--- src/rtl/mem_arb_pkg.sv ---
// -----------------------------------------------------------------------------
// mem_arb_pkg
// Shared definitions for the memory port arbiter: FSM state encoding, port
// identifiers and the widths of the latency and starvation counters.
// Ports: none (package).
// Configuration: MEM_PORT_ARBITER_RR_EN selects round-robin arbitration in
// the modules that import this package.
// -----------------------------------------------------------------------------
package mem_arb_pkg;

    typedef enum logic [1:0] {
        ST_IDLE   = 2'b00,
        ST_ACCESS = 2'b01,
        ST_DONE   = 2'b10
    } state_t;

    localparam logic PORT_CPU = 1'b0;
    localparam logic PORT_AUX = 1'b1;

    // Smallest width able to hold max_val.
    function automatic int cnt_width(input int max_val);
        int w;
        w = 1;
        while ((1 << w) <= max_val) w++;
        return w;
    endfunction

    // Counters are sized for the largest legal MEM_LATENCY (7) and
    // STARVE_LIMIT (15) so any legal parameter value fits.
    localparam int LAT_MAX    = 7;
    localparam int STARVE_MAX = 15;
    localparam int LAT_W      = cnt_width(LAT_MAX);
    localparam int STARVE_W   = cnt_width(STARVE_MAX);

endpackage

--- src/rtl/mem_port_arbiter_arb_pick.sv ---
// -----------------------------------------------------------------------------
// arb_pick
// Combinational winner selection between the cpu and aux requesters.
// Ports:
//   cpu_req, aux_req : pending requests
//   starve_cnt       : lost-tie count for aux (fixed-priority build)
//   last_grant       : port granted last (round-robin build)
//   winner           : selected port (PORT_CPU / PORT_AUX)
// Configuration: MEM_PORT_ARBITER_RR_EN swaps fixed priority with starvation
// guard for round-robin tie breaking.
// -----------------------------------------------------------------------------
module arb_pick
    import mem_arb_pkg::*;
#(
    parameter int STARVE_LIMIT = 4
) (
    input  logic                cpu_req,
    input  logic                aux_req,
`ifdef MEM_PORT_ARBITER_RR_EN
    input  logic                last_grant,
`else
    input  logic [STARVE_W-1:0] starve_cnt,
`endif
    output logic                winner
);

    // A lone requester always wins; only a tie needs a policy.
    always_comb begin
        winner = PORT_CPU;
        if (cpu_req && aux_req) begin
`ifdef MEM_PORT_ARBITER_RR_EN
            winner = ~last_grant;
`else
            winner = (starve_cnt >= STARVE_W'(STARVE_LIMIT)) ? PORT_AUX : PORT_CPU;
`endif
        end else if (aux_req) begin
            winner = PORT_AUX;
        end
    end

endmodule

--- src/rtl/mem_port_arbiter.sv ---
// -----------------------------------------------------------------------------
// mem_port_arbiter
// Shares a single-port memory between the cpu datapath and an aux
// (loader/debug) port. One transaction at a time: IDLE picks a winner and
// latches its command, ACCESS holds the memory controls for MEM_LATENCY
// cycles and captures read data on the last one, DONE pulses the ack.
// Ports:
//   clock, reset_n                          : clock, async active-low reset
//   cpu_req/we/addr/wdata, cpu_ack/rdata    : cpu requester
//   aux_req/we/addr/wdata, aux_ack/rdata    : aux requester
//   mem_re, mem_we, mem_addr, mem_wdata     : memory controls
//   mem_rdata                               : memory read data
//   grant                                   : owner of current transaction
//   busy                                    : high outside IDLE
// Configuration: define MEM_PORT_ARBITER_RR_EN for round-robin tie breaking
// instead of cpu priority with an aux starvation guard.
// -----------------------------------------------------------------------------
module mem_port_arbiter
    import mem_arb_pkg::*;
#(
    parameter int ADDR_W       = 16,
    parameter int DATA_W       = 16,
    parameter int MEM_LATENCY  = 1,
    parameter int STARVE_LIMIT = 4
) (
    input  logic              clock,
    input  logic              reset_n,
    input  logic              cpu_req,
    input  logic              cpu_we,
    input  logic [ADDR_W-1:0] cpu_addr,
    input  logic [DATA_W-1:0] cpu_wdata,
    output logic              cpu_ack,
    output logic [DATA_W-1:0] cpu_rdata,
    input  logic              aux_req,
    input  logic              aux_we,
    input  logic [ADDR_W-1:0] aux_addr,
    input  logic [DATA_W-1:0] aux_wdata,
    output logic              aux_ack,
    output logic [DATA_W-1:0] aux_rdata,
    output logic              mem_re,
    output logic              mem_we,
    output logic [ADDR_W-1:0] mem_addr,
    output logic [DATA_W-1:0] mem_wdata,
    input  logic [DATA_W-1:0] mem_rdata,
    output logic              grant,
    output logic              busy
);

    state_t              state;
    state_t              state_next;
    logic [LAT_W-1:0]    lat_cnt;
    logic                lat_we;
    logic [ADDR_W-1:0]   lat_addr;
    logic [DATA_W-1:0]   lat_wdata;
    logic                winner;
    logic                any_req;
    logic                last_access;

    assign any_req     = cpu_req | aux_req;
    assign last_access = (lat_cnt == LAT_W'(1));

`ifdef MEM_PORT_ARBITER_RR_EN
    logic last_grant;

    arb_pick #(.STARVE_LIMIT(STARVE_LIMIT)) u_pick (
        .cpu_req    (cpu_req),
        .aux_req    (aux_req),
        .last_grant (last_grant),
        .winner     (winner)
    );

    // Resets to aux so the very first tie goes to cpu.
    always_ff @(posedge clock or negedge reset_n) begin
        if (!reset_n) begin
            last_grant <= PORT_AUX;
        end else if (state == ST_IDLE && any_req) begin
            last_grant <= winner;
        end
    end
`else
    logic [STARVE_W-1:0] starve_cnt;

    arb_pick #(.STARVE_LIMIT(STARVE_LIMIT)) u_pick (
        .cpu_req    (cpu_req),
        .aux_req    (aux_req),
        .starve_cnt (starve_cnt),
        .winner     (winner)
    );

    // Counts ties aux has lost; saturates at the limit, which is exactly when
    // aux wins the next tie and the count clears.
    always_ff @(posedge clock or negedge reset_n) begin
        if (!reset_n) begin
            starve_cnt <= '0;
        end else if (state == ST_IDLE && any_req) begin
            if (winner == PORT_AUX) begin
                starve_cnt <= '0;
            end else if (aux_req && starve_cnt < STARVE_W'(STARVE_LIMIT)) begin
                starve_cnt <= starve_cnt + STARVE_W'(1);
            end
        end
    end
`endif

    always_ff @(posedge clock or negedge reset_n) begin
        if (!reset_n) begin
            state <= ST_IDLE;
        end else begin
            state <= state_next;
        end
    end

    // Transaction registers: the command is frozen in IDLE so requester
    // inputs may change freely while the access runs.
    always_ff @(posedge clock or negedge reset_n) begin
        if (!reset_n) begin
            lat_cnt   <= '0;
            lat_we    <= 1'b0;
            lat_addr  <= '0;
            lat_wdata <= '0;
            grant     <= PORT_CPU;
            cpu_rdata <= '0;
            aux_rdata <= '0;
        end else begin
            case (state)
                ST_IDLE: begin
                    if (any_req) begin
                        grant     <= winner;
                        lat_cnt   <= LAT_W'(MEM_LATENCY);
                        lat_we    <= (winner == PORT_AUX) ? aux_we    : cpu_we;
                        lat_addr  <= (winner == PORT_AUX) ? aux_addr  : cpu_addr;
                        lat_wdata <= (winner == PORT_AUX) ? aux_wdata : cpu_wdata;
                    end
                end
                ST_ACCESS: begin
                    lat_cnt <= lat_cnt - LAT_W'(1);
                    if (last_access && !lat_we) begin
                        if (grant == PORT_AUX) begin
                            aux_rdata <= mem_rdata;
                        end else begin
                            cpu_rdata <= mem_rdata;
                        end
                    end
                end
                default: begin
                end
            endcase
        end
    end

    // Next state and outputs decode purely from state and latched command,
    // so an asynchronous reset drops the strobes immediately.
    always_comb begin
        state_next = state;
        mem_re     = 1'b0;
        mem_we     = 1'b0;
        mem_addr   = '0;
        mem_wdata  = '0;
        cpu_ack    = 1'b0;
        aux_ack    = 1'b0;
        busy       = (state != ST_IDLE);
        case (state)
            ST_IDLE: begin
                if (any_req) state_next = ST_ACCESS;
            end
            ST_ACCESS: begin
                mem_re    = ~lat_we;
                mem_we    = lat_we;
                mem_addr  = lat_addr;
                mem_wdata = lat_wdata;
                if (last_access) state_next = ST_DONE;
            end
            ST_DONE: begin
                cpu_ack    = (grant == PORT_CPU);
                aux_ack    = (grant == PORT_AUX);
                state_next = ST_IDLE;
            end
            default: begin
                state_next = ST_IDLE;
            end
        endcase
    end

endmodule

--- config.mk ---
export PLATFORM = asap7
export DESIGN_NAME = mem_port_arbiter
export DESIGN_NICKNAME = d
export VERILOG_FILES = /design/src/rtl/mem_arb_pkg.sv /design/src/rtl/mem_port_arbiter_arb_pick.sv /design/src/rtl/mem_port_arbiter.sv
export SDC_FILE = /design/constraint.sdc
export NUM_CORES = 1
export LEC_CHECK = 0
export BUFFER_PORTS_ARGS = -buffer_cell BUFx2_ASAP7_75t_R
export CORE_MARGIN = 1.5
export CORE_UTILIZATION = 52
export CORNER = WC
export CTS_CLUSTER_SIZE = 25
export DETAILED_ROUTE_END_ITERATION = 16
export PLACE_DENSITY = 0.82
export SLEW_MARGIN = 20
export SYNTH_ARGS = -nofsm -noshare
export SYNTH_HDL_FRONTEND = slang
export SYNTH_SLANG_ARGS = --single-unit
--- constraint.sdc ---
# times in ps, capacitances in fF
create_clock -name clock -period 430 [get_ports clock]
set_clock_uncertainty 5 [all_clocks]
set_input_delay 86 -clock clock [delete_from_list [all_inputs] [get_ports clock]]
set_output_delay 86 -clock clock [all_outputs]
set_load 1 [all_outputs]
* Yosys cells after proc, flatten, opt, wreduce, memory -nomap -nowiden
Cells that the tools add are included.
** Word-level totals
- Output and inout bits :: 70
- Bits in registers :: 75
- Input port bits :: 86
- Logic and storage cells :: 55
** Operators by class
- Bitwise logic cells :: 3
- Reductions and logical operators :: 15
- Magnitude comparators :: 2
- Multiplexer cells :: 19
- Equality and inequality tests :: 5
- Add/sub/neg operators :: 2
** Operators by type and width (number)
- 2-to-1 mux 16 bit :: 4
- 2-to-1 mux 1 bit :: 8
- 2-to-1 mux 4 bit :: 2
- AND reduction 2 bit :: 4
- one-hot mux 3 bit (2 select lines) :: 1
- AND reduction 3 bit :: 2
- nonzero test 2 bit :: 3
- adder 4 x 1 -> 4 bit, second input constant :: 1
- greater-or-equal comparator 4 x 3 -> 1 bit, second input constant :: 1
- logical AND 1 bit :: 4
- < comparator 4 x 3 -> 1 bit, second input constant :: 1
- 2-to-1 mux 2 bit :: 2
- inequality test 2 bit, second input constant :: 2
- one-hot mux 2 bit (2 select lines) :: 1
- == test 3 x 1 -> 1 bit, second input constant :: 1
- 2-to-1 mux 3 bit :: 1
- subtractor 3 x 1 -> 3 bit, second input constant :: 1
- == test 2 x 1 -> 1 bit, second input constant :: 1
- == test 2 bit, second input constant :: 1
- logical NOT 2 bit :: 1
- NOT 1 bit :: 2
- logical NOT 1 bit :: 1
- OR 1 bit :: 1

* Depth between registers and ports, before layout
Gate-level depths: netlist of run 1.
- Depth in word-level cells :: 5
- Mapped depth :: 6
- Depth with buffers taken out :: 4

* Modules after synthesis
From an unflattened synthesis of run 1, not the netlist that was laid out.
** Unflattened totals
- Cells, all modules :: 414
- Area total of the unflattened synthesis :: 57.810 um^2
** Modules (own cells, without submodules)
- mem_port_arbiter :: cells each 411, area each 57.576 um^2, times used 1, sequential area each 28.431 um^2
- arb_pick :: cells each 3, area each 0.233 um^2, times used 1, sequential area each 0.000 um^2

* Worst setup path after synthesis of run 1
OpenSTA, ideal clock, no wires.
- Kind :: register to register
- Start point :: register state[0]
- End point :: register aux_rdata[10]
- Required time :: 391.0 ps
- Stages on the path, launching flop included :: 6
- Setup time :: 34.0 ps
- Arrival :: 353.4 ps
- Setup slack :: 37.6 ps
- Path buffers :: 1
- Period minus slack after synthesis :: 392.4 ps
- Cells stage by stage :: DFFASRHQNx1 INVx1 AND5x2 AND2x2 BUFx3 OA21x2
** Between the ends
- Longest elaborated chain between the ends :: 2
** Ends and longest elaborated chain
- start: declaration :: RTL line mem_port_arbiter.sv:49 : state_t state;
- start signal: assignment :: RTL line mem_port_arbiter.sv:109 : state <= state_next;
- == test 2 x 1 -> 1 bit :: RTL line mem_port_arbiter.sv:125 : case (state)
- AND reduction 3 bit (no source line)
- end signal: assignment :: RTL line mem_port_arbiter.sv:139 : aux_rdata <= mem_rdata;
- end: declaration :: RTL line mem_port_arbiter.sv:39 : output logic [DATA_W-1:0] aux_rdata,
Every way passes these cells.
A chain may end at the register's enable or synchronous reset.

* Worst setup path in the final report of run 1
- Start point :: register state[0]
- End point :: output mem_addr[3]
** Between the ends
- Longest elaborated chain between the ends :: 2
** Ends and longest elaborated chain
- == test 2 x 1 -> 1 bit :: RTL line mem_port_arbiter.sv:162 : case (state)
- 2-to-1 mux 16 bit :: RTL line mem_port_arbiter.sv:162
- end: declaration :: RTL line mem_port_arbiter.sv:42 : output logic [ADDR_W-1:0] mem_addr,
Every way passes these cells.

==> results of run 1 <==
==> per-layer routing <==
layer	vias up	wire length [µm]
M7	-	0
M6	0	0
M5	0	79
M4	80	228
M3	452	634
M2	2616	482
M1	1785	-
==> logic make-up (layout without fill, tap and decap cells) <==
family,Yosys count,after routing
other cells,1,75
flops,75,75
simple gates,155,155
xor+xnor,1,1
compound gates,78,78
buf+inv,140,262
==> area by class of cell <==
type                    count  share of cell area (%)
multi-input cells         234                    29.9
well taps                  78                    3.04
clock buffers              14                    2.51
flip-flops and latches     75                    38.0
inverters                  73                    4.30
tie cells                  75                    4.38
clock inverters             2                   0.195
repair buffers            173                    17.7
==> worst paths after layout <==
check	startpoint	to	slack [ps]
worst max-delay path	state[0]	mem_addr[3]	-9
worst min-delay path	reset_n	aux_rdata[8]	17
worst max register to register	state[0]	lat_wdata[5]	20
worst min register to register	starve_cnt[1]	starve_cnt[1]	86
max in group asynchronous	reset_n	lat_addr[10]	271
min in group clock	mem_rdata[13]	cpu_rdata[13]	25
==> power by group <==
group	internal, mW	leakage [nW]	total, mW	switching [mW]
logic	0.244	477	0.472	0.228
clock network	0.0659	36.3	0.120	0.0539
registers	0.283	189	0.313	0.0289
==> timing repair <==
action	CTS	global route
hold buffers	1	0
pin swaps	0	1
resized for setup	11	1
setup endpoints to repair	34	36
setup buffers	3	1
hold endpoints to repair	23	0
==> flip-flops by register name, summed over array words and instances, names as in the netlist <==
| name | cells |
|---|---|
| aux_rdata | 16 |
| state | 2 |
| lat_we | 1 |
| lat_wdata | 16 |
| starve_cnt | 4 |
| lat_cnt | 3 |
| grant | 1 |
| lat_addr | 16 |
| cpu_rdata | 16 |
==> cell usage in the layout (no fill, tap or decap), types with 2 or more instances in the layout <==
cell type    instances
AND3x1              54
OA21x2              21
INVx3                2
AND2x2               4
BUFx5                2
TIEHIx1             75
BUFx2              158
BUFx10               3
BUFx8                2
OR3x1               84
OAI21x1              3
AO21x1              19
BUFx4                9
NAND2x1              5
BUFx3                9
DFFASRHQNx1         75
INVx1               71
BUFx6f               3
OA211x2             33
INVx2                2
==> metrics by stage <==
stage / cell area [µm²] / TNS (ps) / setup WS [ps]
after global routing: 74.9 / -586 / -20.9
after floorplan: 64.7 / 0 / 37.6
final: 74.9 / -166 / -9.29
after global placement: 72.2 / 0 / 38.5
after detailed placement: 72.2 / 0 / 33.0
after CTS: 74.8 / -128 / -5.82
==> impl_metrics.py, run 1 <==
metrics = {
    "logic_synthesis": {
        "ys_top_cells_by_area": "DFFASRHQNx1 46%, OR3x1 12%, BUFx6f 7.8%",
        "yosysSeqAreaShare_pct": 46.2,
        "synth-seq-cells": 75,
        "synth_top_area_share_pct": 46.2,
        "yosys_warnings": 1,
        "postSynthAreaPerCell_um2": 0.137,
        "synthAdderAreaFrac_pct": 0,
        "synth_xor_xnor_area_share_pct": 0.261,
        "synth_most_common_cell": "OR3x1",
        "yosys.area_share.simple_pct": 22.7,
        "synth_comb_area_leader": "simple AND/OR/NAND/NOR gates",
        "async_flop_share_pct": 100,
        "synth_top_area_cell": "DFFASRHQNx1",
        "synth_ff_type": "DFFASRHQNx1",
        "synth_common_cells": "84 x OR3x1, 75 x DFFASRHQNx1, 73 x INVx1",
        "synth.cell_area_um2": 61.5,
        "synth_compound_area_share_pct": 13.4,
        "post_synth_inst_count": 450,
        "ys_types": 25,
    },
    "setup_path": {
        "critical-path-max-stage-delay_ps": 105,
        "cp-start-kind": "flop",
        "criticalPathCategory": "flop to output pin",
        "critical_path.top_delay_family": "flip-flops",
        "worst-path-stages": 4,
        "crit_slowest_cell": "DFFASRHQNx1",
        "r2r_cells": 4,
        "cp.required_ps": 339,
        "path_cells": "INVx2, BUFx12f, AND3x1, BUFx2",
        "end_kind": "output pin",
        "worst-endpoint-arrival_ps": 348,
        "cp_max_fo": 38,
        "worst-path-buf-inv": 3,
    },
    "timing": {
        "finalMaxSlewViolations": 0,
        "min_period_ps": 439,
        "setup-violations-final": 33,
        "hold_violations": 0,
        "rsz0062_at_grt": "true",
        "fmax_mhz": 2280,
        "slew_headroom_pct": 41.3,
        "period_share_pct": 102,
        "finalWorstSetupSlack_ps": -9.29,
        "tightest_slew_ps": 188,
        "hold_ws_ps": 16.9,
    },
    "cells_and_area": {
        "fillCellCount": 605,
        "fin_nets": 727,
        "regArea_um2": 28.4,
        "final_cells": 724,
        "synthToLayoutAreaGrowth_pct": 21.7,
        "drive_gt1_share_pct": 39.0,
        "diodes": 0,
        "utilization_pct": 65.5,
        "multi_input_area_um2": 22.4,
    },
    "floorplan": {
        "die_w_um": 13.9,
        "initial_core_util_pct": 53.8,
        "core_area_um2": 114,
        "rows": 39,
        "die_h_um": 13.9,
        "ios": 156,
        "die_area_um2": 193,
    },
    "clocking": {
        "cts-root-buf": "BUFx4",
        "cts_max_path_buffers": 2,
        "tritoncts": "built",
        "cts_sinks": 75,
        "htreeDepth": 3,
        "numCtsBuffers": 9,
        "clock_latency_ps": 91,
        "clk_pin_slew_worst_paths_ps": 35,
    },
    "grt": {
        "grt_pass1_wl_mm": 2.23,
        "grt_use_m2_pct": 19.3,
        "grt_pass1_vias": 4485,
        "grt_use_m4_pct": 4.65,
        "m3_usage_pct": 16.2,
        "grt_max_degree": 41,
        "track_usage_pct": 8.84,
        "grt_overflow": 0,
        "gr-max-usage-layer": "M2",
    },
    "placed_design": {
        "gp_congestion": 0.554,
        "dp_hpwl_mm": 1.08,
        "placed_cells": 703,
        "port_buffers": 155,
    },
    "power_and_ir_drop": {
        "p_total_uw": 905,
        "p_leak_nw": 702,
        "p_per_area_nw_per_um2": 12100,
        "ir_worst_vdd_uv": 7250,
    },
    "detailed_routing": {
        "drc": 0,
        "ant_nets": 0,
        "viasPerCell": 6.81,
        "routedWlPerCell_um": 1.97,
        "dr.pass1.iters": 4,
        "wl_mm": 1.42,
        "initialDrtViolationCount": 147,
        "vias": 4933,
    },
    "job": {
        "maxCapViolCount": 0,
    },
    "worst_hold_path": {
        "min_path_type": "input port to asynchronous set/reset pin",
    },
    "outcome": {
        "status": "complete, but fails checks",
        "failed_checks": "negative setup slack",
    },
}
Note: power is estimated with default switching activity, not from simulation.
==> run 2, diff against run 1 <==
--- a/config.mk
+++ b/config.mk
@@ -12,6 +12,7 @@
 export CTS_CLUSTER_SIZE = 25
 export DETAILED_ROUTE_END_ITERATION = 16
 export PLACE_DENSITY = 0.82
+export SETUP_SLACK_MARGIN = 50.0
 export SLEW_MARGIN = 20
 export SYNTH_ARGS = -nofsm -noshare
 export SYNTH_HDL_FRONTEND = slang
==> run 2 against run 1 <==
Utilization is 5.1 points higher. The flow still finishes with violations (negative setup slack). Worst setup slack worse by 1.4 ps. First-iteration DRC count is 4.1% higher. Total power is 12% higher. Sequential power hardly changed. Wire length is 15% higher. Cell count is 4.8% higher. Largest cell class unchanged. Critical path depth is 1 higher. Highest routed layer unchanged. Clock power is 14% lower.
==> impl_metrics.py, run 2 (synthesis results as in run 1) <==
metrics = {
    "setup_path": {
        "r2r_setup_slack_ps": -5,
        "critical-path-max-stage-delay_ps": 112,
        "critical_path.top_delay_family": "buffers and inverters",
        "cp_max_fo": 3,
        "worst-path-buf-inv": 4,
        "cp-start-kind": "flop",
        "end_kind": "output pin",
        "worst-endpoint-arrival_ps": 350,
        "criticalPathCategory": "flop to output pin",
        "crit_slowest_cell": "DFFASRHQNx1",
        "path_cells": "BUFx3, BUFx6f, BUFx6f, AND3x1, BUFx3",
        "cp.required_ps": 339,
    },
    "floorplan": {
        "rows": 39,
        "die_area_um2": 193,
        "ios": 156,
        "initial_core_util_pct": 53.8,
        "die_h_um": 13.9,
        "die_w_um": 13.9,
        "core_area_um2": 114,
    },
    "timing": {
        "fmax_mhz": 2270,
        "tightest_slew_ps": 137,
        "slew_headroom_pct": 57.3,
        "hold_violations": 0,
        "finalMaxSlewViolations": 0,
        "period_share_pct": 102,
        "hold_ws_ps": 19.5,
        "setup-violations-final": 44,
        "min_period_ps": 441,
        "rsz0062_at_grt": "true",
        "finalWorstSetupSlack_ps": -10.7,
    },
    "placed_design": {
        "placed_area_um2": 72.4,
        "gp_congestion": 0.560,
        "dp_hpwl_mm": 1.09,
        "port_buffers": 155,
    },
    "cells_and_area": {
        "layout_common_cells": "134 x BUFx2, 84 x OR3x1, 75 x DFFASRHQNx1, 75 x TIEHIx1, 69 x INVx1",
        "diodes": 0,
        "synthToLayoutAreaGrowth_pct": 31.2,
        "fin_nets": 762,
        "final_common_cell": "BUFx2",
        "drive_gt1_share_pct": 42.9,
        "fin_area_um2": 80.7,
    },
    "clocking": {
        "tritoncts": "built",
        "cts_max_path_buffers": 2,
        "clock_latency_ps": 91,
        "cts_sinks": 75,
        "numCtsBuffers": 9,
        "clk_pin_slew_worst_paths_ps": 35,
        "htreeDepth": 3,
        "cts-root-buf": "BUFx4",
    },
    "worst_hold_path": {
        "min_path_type": "input port to asynchronous set/reset pin",
    },
    "outcome": {
        "failed_checks": "negative setup slack",
        "status": "complete, but fails checks",
    },
    "grt": {
        "grt_pass1_vias": 4675,
        "grt_use_m2_pct": 20.4,
        "track_usage_pct": 9.18,
        "gr-max-usage-layer": "M2",
        "m3_usage_pct": 16.8,
        "grt_pass1_wl_mm": 2.33,
        "grt_use_m4_pct": 3.90,
        "grt_overflow": 0,
        "grt_max_degree": 49,
    },
    "power_and_ir_drop": {
        "ir_worst_vdd_uv": 5710,
        "comb_power_share_pct": 58.8,
        "p_sw_uw": 344,
        "swShare_pct": 34.1,
        "internal_power_uw": 666,
        "p_leak_nw": 847,
        "p_per_area_nw_per_um2": 12500,
        "pwr-share-seq_pct": 30.9,
        "clockPowerShare_pct": 10.2,
    },
    "detailed_routing": {
        "initialDrtViolationCount": 153,
        "drc": 0,
        "routed-wl-m4_um": 257,
        "vias": 5264,
        "wl_mm": 1.64,
        "wl_m2_um": 522,
        "dr.pass1.iters": 4,
        "viasPerCell": 6.94,
        "ant_nets": 0,
        "routedWlPerCell_um": 2.16,
        "wl_m3_um": 762,
    },
    "job": {
        "maxCapViolCount": 0,
    },
}
## run 2: through the flow
step / total power [mW] / utilization (%) / setup slack [ps] / setup TNS (ps) / std cells
after global routing: 1.05 / 70.6 / -20.6 / -635 / 759
after CTS: 0.927 / 67.1 / -5.37 / -70.2 / 738
after global placement: 0.776 / 63.3 / 36.1 / 0 / 706
final: 1.01 / 70.6 / -10.7 / -277 / 759
after detailed placement: 0.784 / 63.3 / 29.7 / 0 / 706
after floorplan: 0.766 / - / 45.6 / 0 / 524
## run 2: final timing paths
path | startpoint | endpoint | cells after the start
worst max-delay path | state[0] | aux_ack | 5
worst min-delay path | reset_n | aux_rdata[8] | 2
worst max register to register | state[0] | lat_addr[3] | 8
worst min register to register | starve_cnt[1] | starve_cnt[1] | 1
max in group asynchronous | reset_n | lat_wdata[2] | 3
min in group clock | mem_rdata[13] | cpu_rdata[13] | 2
## run 2: cell type report
type,instances,area (µm²)
well taps,78,2.27
multi-input cells,236,22.9
repair buffers,206,18.8
clock buffers,15,1.59
flip-flops and latches,75,28.4
inverters,73,3.30
tie cells,75,3.28
clock inverters,1,0.0729
fillers,571,33.6
## run 2: metal layers
metal | share of wire [%] | vias to the layer above
M7 | 0 | -
M6 | 0 | 0
M5 | 6.1 | 0
M4 | 16 | 101
M3 | 46 | 563
M2 | 32 | 2742
M1 | - | 1858
## run 2: timing repair
action / 4_1_cts / 5_1_grt
hold buffers: 1 / 0
setup buffers: 13 / 9
hold endpoints to repair: 7 / 0
gates resized for setup: 60 / 66
setup endpoints to repair: 62 / 103
pin swaps: 50 / 35
cloned: 2 / 12
## run 2: worst register-to-register path: cells and delay by family (launching register included)
family	cells	stage delay, ps
AOI/OAI and AO/OA	2	90
buffers and inverters	4	150
DFF	1	105
and+or+nand+nor	2	78
## run 2: power by group through the flow
stage	sequential, mW	clock, mW	combinational [mW]
after floorplan	0.315	0	0.451
after global placement	0.316	0	0.460
after detailed placement	0.318	0	0.466
after CTS	0.312	0.104	0.512
after global routing	0.316	0.109	0.620
final	0.313	0.103	0.595
==> run 3, diff against run 2 <==
--- a/config.mk
+++ b/config.mk
@@ -5,13 +5,14 @@
 export SDC_FILE = /design/constraint.sdc
 export NUM_CORES = 1
 export LEC_CHECK = 0
+export ABC_AREA = 1
 export BUFFER_PORTS_ARGS = -buffer_cell BUFx2_ASAP7_75t_R
 export CORE_MARGIN = 1.5
-export CORE_UTILIZATION = 52
+export CORE_UTILIZATION = 54
 export CORNER = WC
 export CTS_CLUSTER_SIZE = 25
 export DETAILED_ROUTE_END_ITERATION = 16
-export PLACE_DENSITY = 0.82
+export PLACE_DENSITY = 0.83
 export SETUP_SLACK_MARGIN = 50.0
 export SLEW_MARGIN = 20
 export SYNTH_ARGS = -nofsm -noshare
==> run 3 against run 2 <==
The flow still finishes with violations (negative setup slack). Worst hold slack worse by 10 ps. Synthesized cell count up 6.9%. Fmax down 2.9%. First-iteration DRC count down 24%. Die area up 6.3%. Combinational power up 30%. Clock power about the same. Sequential share of layout area down 4.8 points. Worst setup slack worse by 13 ps. Sequential power up 8.0%. Total power up 20%. Critical endpoint is now mem_addr[4]. Highest routed layer unchanged.
==> impl_metrics.py, run 3 <==
metrics = {
    "cells_and_area": {
        "multi_input_area_um2": 34.4,
        "fillCellCount": 586,
        "regArea_um2": 28.4,
        "synthToLayoutAreaGrowth_pct": 35.4,
        "fin_nets": 836,
        "diodes": 0,
        "drive_gt1_share_pct": 46.5,
        "final_common_cell": "BUFx2",
        "layout_common_cells": "150 x BUFx2, 75 x DFFASRHQNx1, 75 x TIEHIx1",
    },
    "logic_synthesis": {
        "synth_common_cells": "75 x DFFASRHQNx1, 73 x INVx1, 67 x AOI21x1",
        "synth_top_area_share_pct": 41.2,
        "synth.cell_area_um2": 69.0,
        "synth_top_area_cell": "DFFASRHQNx1",
        "postSynthAreaPerCell_um2": 0.143,
        "yosys_warnings": 1,
        "post_synth_inst_count": 481,
        "async_flop_share_pct": 100,
        "ys_top_cells_by_area": "DFFASRHQNx1 41%, AOI21x1 11%, NAND3x1 7.9%",
        "synth_most_common_cell": "DFFASRHQNx1",
        "ys_types": 23,
        "synth_ff_type": "DFFASRHQNx1",
        "yosysSeqAreaShare_pct": 41.2,
        "synth-seq-cells": 75,
    },
    "detailed_routing": {
        "initialDrtViolationCount": 117,
        "dr.pass1.iters": 2,
        "drc": 0,
        "viasPerCell": 6.20,
        "ant_nets": 0,
        "vias": 5192,
        "wl_mm": 1.59,
        "routedWlPerCell_um": 1.90,
    },
    "job": {
        "maxCapViolCount": 0,
    },
    "power_and_ir_drop": {
        "p_total_mw": 1.22,
        "p_per_area_nw_per_um2": 13000,
        "p_leak_nw": 938,
        "ir_worst_vdd_uv": 8600,
    },
    "grt": {
        "grt_max_degree": 54,
        "grt_overflow": 0,
        "grt_pass1_vias": 4960,
        "grt_pass1_wl_mm": 2.46,
        "track_usage_pct": 9.00,
    },
    "placed_design": {
        "dp_hpwl_mm": 1.14,
        "gp_congestion": 0.561,
        "dpl_worst_slack_ps": 31.5,
        "port_buffers": 155,
    },
    "setup_path": {
        "cp.required_ps": 339,
        "worst-endpoint-arrival_ps": 363,
        "cp-start-kind": "flop",
        "criticalPathCategory": "flop to output pin",
        "cp_max_fo": 10,
        "end_kind": "output pin",
    },
    "floorplan": {
        "die_area_um2": 205,
        "rows": 41,
        "core_area_um2": 125,
        "die_w_um": 14.3,
        "die_h_um": 14.3,
        "ios": 156,
        "initial_core_util_pct": 55.2,
    },
    "timing": {
        "period_share_pct": 106,
        "hold_violations": 0,
        "fmax_mhz": 2200,
        "slew_headroom_pct": 26.9,
        "finalWorstSetupSlack_ps": -23.7,
        "finalMaxSlewViolations": 0,
        "min_period_ps": 454,
        "tightest_slew_ps": 234,
        "rsz0062_at_grt": "true",
        "setup-violations-final": 60,
    },
    "worst_hold_path": {
        "min_path_type": "input port to asynchronous set/reset pin",
    },
    "clocking": {
        "clk_pin_slew_worst_paths_ps": 35,
        "clock_latency_ps": 89,
        "htreeDepth": 3,
        "cts_max_path_buffers": 2,
        "numCtsBuffers": 9,
        "cts_sinks": 75,
        "cts-root-buf": "BUFx4",
        "tritoncts": "built",
    },
    "outcome": {
        "failed_checks": "negative setup slack",
        "status": "complete, but fails checks",
    },
}
[run 3: path summary, 6_finish.rpt]
kind | from | endpoint | slack (ps) | cells past startpoint
worst max-delay path | state[1] | mem_addr[4] | -24 | 5
worst min-delay path | reset_n | aux_rdata[2] | 9 | 1
worst max register to register | state[1] | aux_rdata[15] | -12 | 9
worst min register to register | starve_cnt[2] | starve_cnt[2] | 82 | 1
max in group asynchronous | reset_n | lat_wdata[4] | 279 | 2
min in group clock | cpu_wdata[9] | lat_wdata[9] | 18 | 3
[run 3: power by group]
group	switching [mW]	internal (mW)	total [mW]
Sequential	0.0478	0.290	0.338
Combinational	0.395	0.380	0.775
Clock	0.0532	0.0509	0.104
[run 3: layout make-up]
class                           count  area share [%]
Timing Repair Buffer              215            21.2
Tap cell                           82            2.56
Clock buffer                       15            1.70
Clock inverter                      1          0.0780
Tie cell                           75            3.51
Sequential cell                    75            30.4
Multi-Input combinational cell    299            36.8
Inverter                           75            3.64
[run 3: kinds of logic (layout without fill, tap and decap cells)]
kind of cell,Yosys count,after routing,synth area share [%]
and+or+nand+nor,188,188,30.4
AOI/OAI and AO/OA,110,110,18.6
buffers and inverters,106,306,9.53
DFF,75,75,41.2
other,1,75,0.0634
xor gates and xnor gates,1,1,0.232
[run 3: worst max-delay path, cell delays in order (launching register included)]
cell and delay [ps]:
DFFASRHQNx1 111, NAND2x2 44, BUFx3 39, BUFx12f 29
NOR2x1 16, BUFx3 31
[run 3: per-stage QoR]
stage	hold slack [ps]	utilization, %	TNS, ps	instances	cell area (µm²)
global route	6.23	74.8	-1804	837	93.4
detailed placement	83.8	68.0	0	785	85.0
CTS	10.1	71.8	-577	816	89.7
floorplan	52.8	-	0	555	72.3
finish	9.38	74.8	-878	837	93.4
global placement	83.0	68.0	0	785	85.0
[run 3: what timing repair did]
action | 4_1_cts | 5_1_grt
setup buffers | 11 | 13
hold buffers | 0 | 0
setup endpoints to repair | 63 | 102
gates resized for setup | 66 | 39
cloned | 4 | 8
pin swaps | 36 | 23
[run 3: routing by layer]
| layer | GRT usage, % | vias to the layer above | wire (µm) |
|---|---|---|---|
| M3 | 16.9 | 383 | 743 |
| M1 | - | 1952 | - |
| M5 | 3.40 | 0 | 77 |
| M4 | 4.79 | 76 | 226 |
| M7 | 0 | - | 0 |
| M6 | 0 | 0 | 0 |
| M2 | 19.4 | 2781 | 546 |
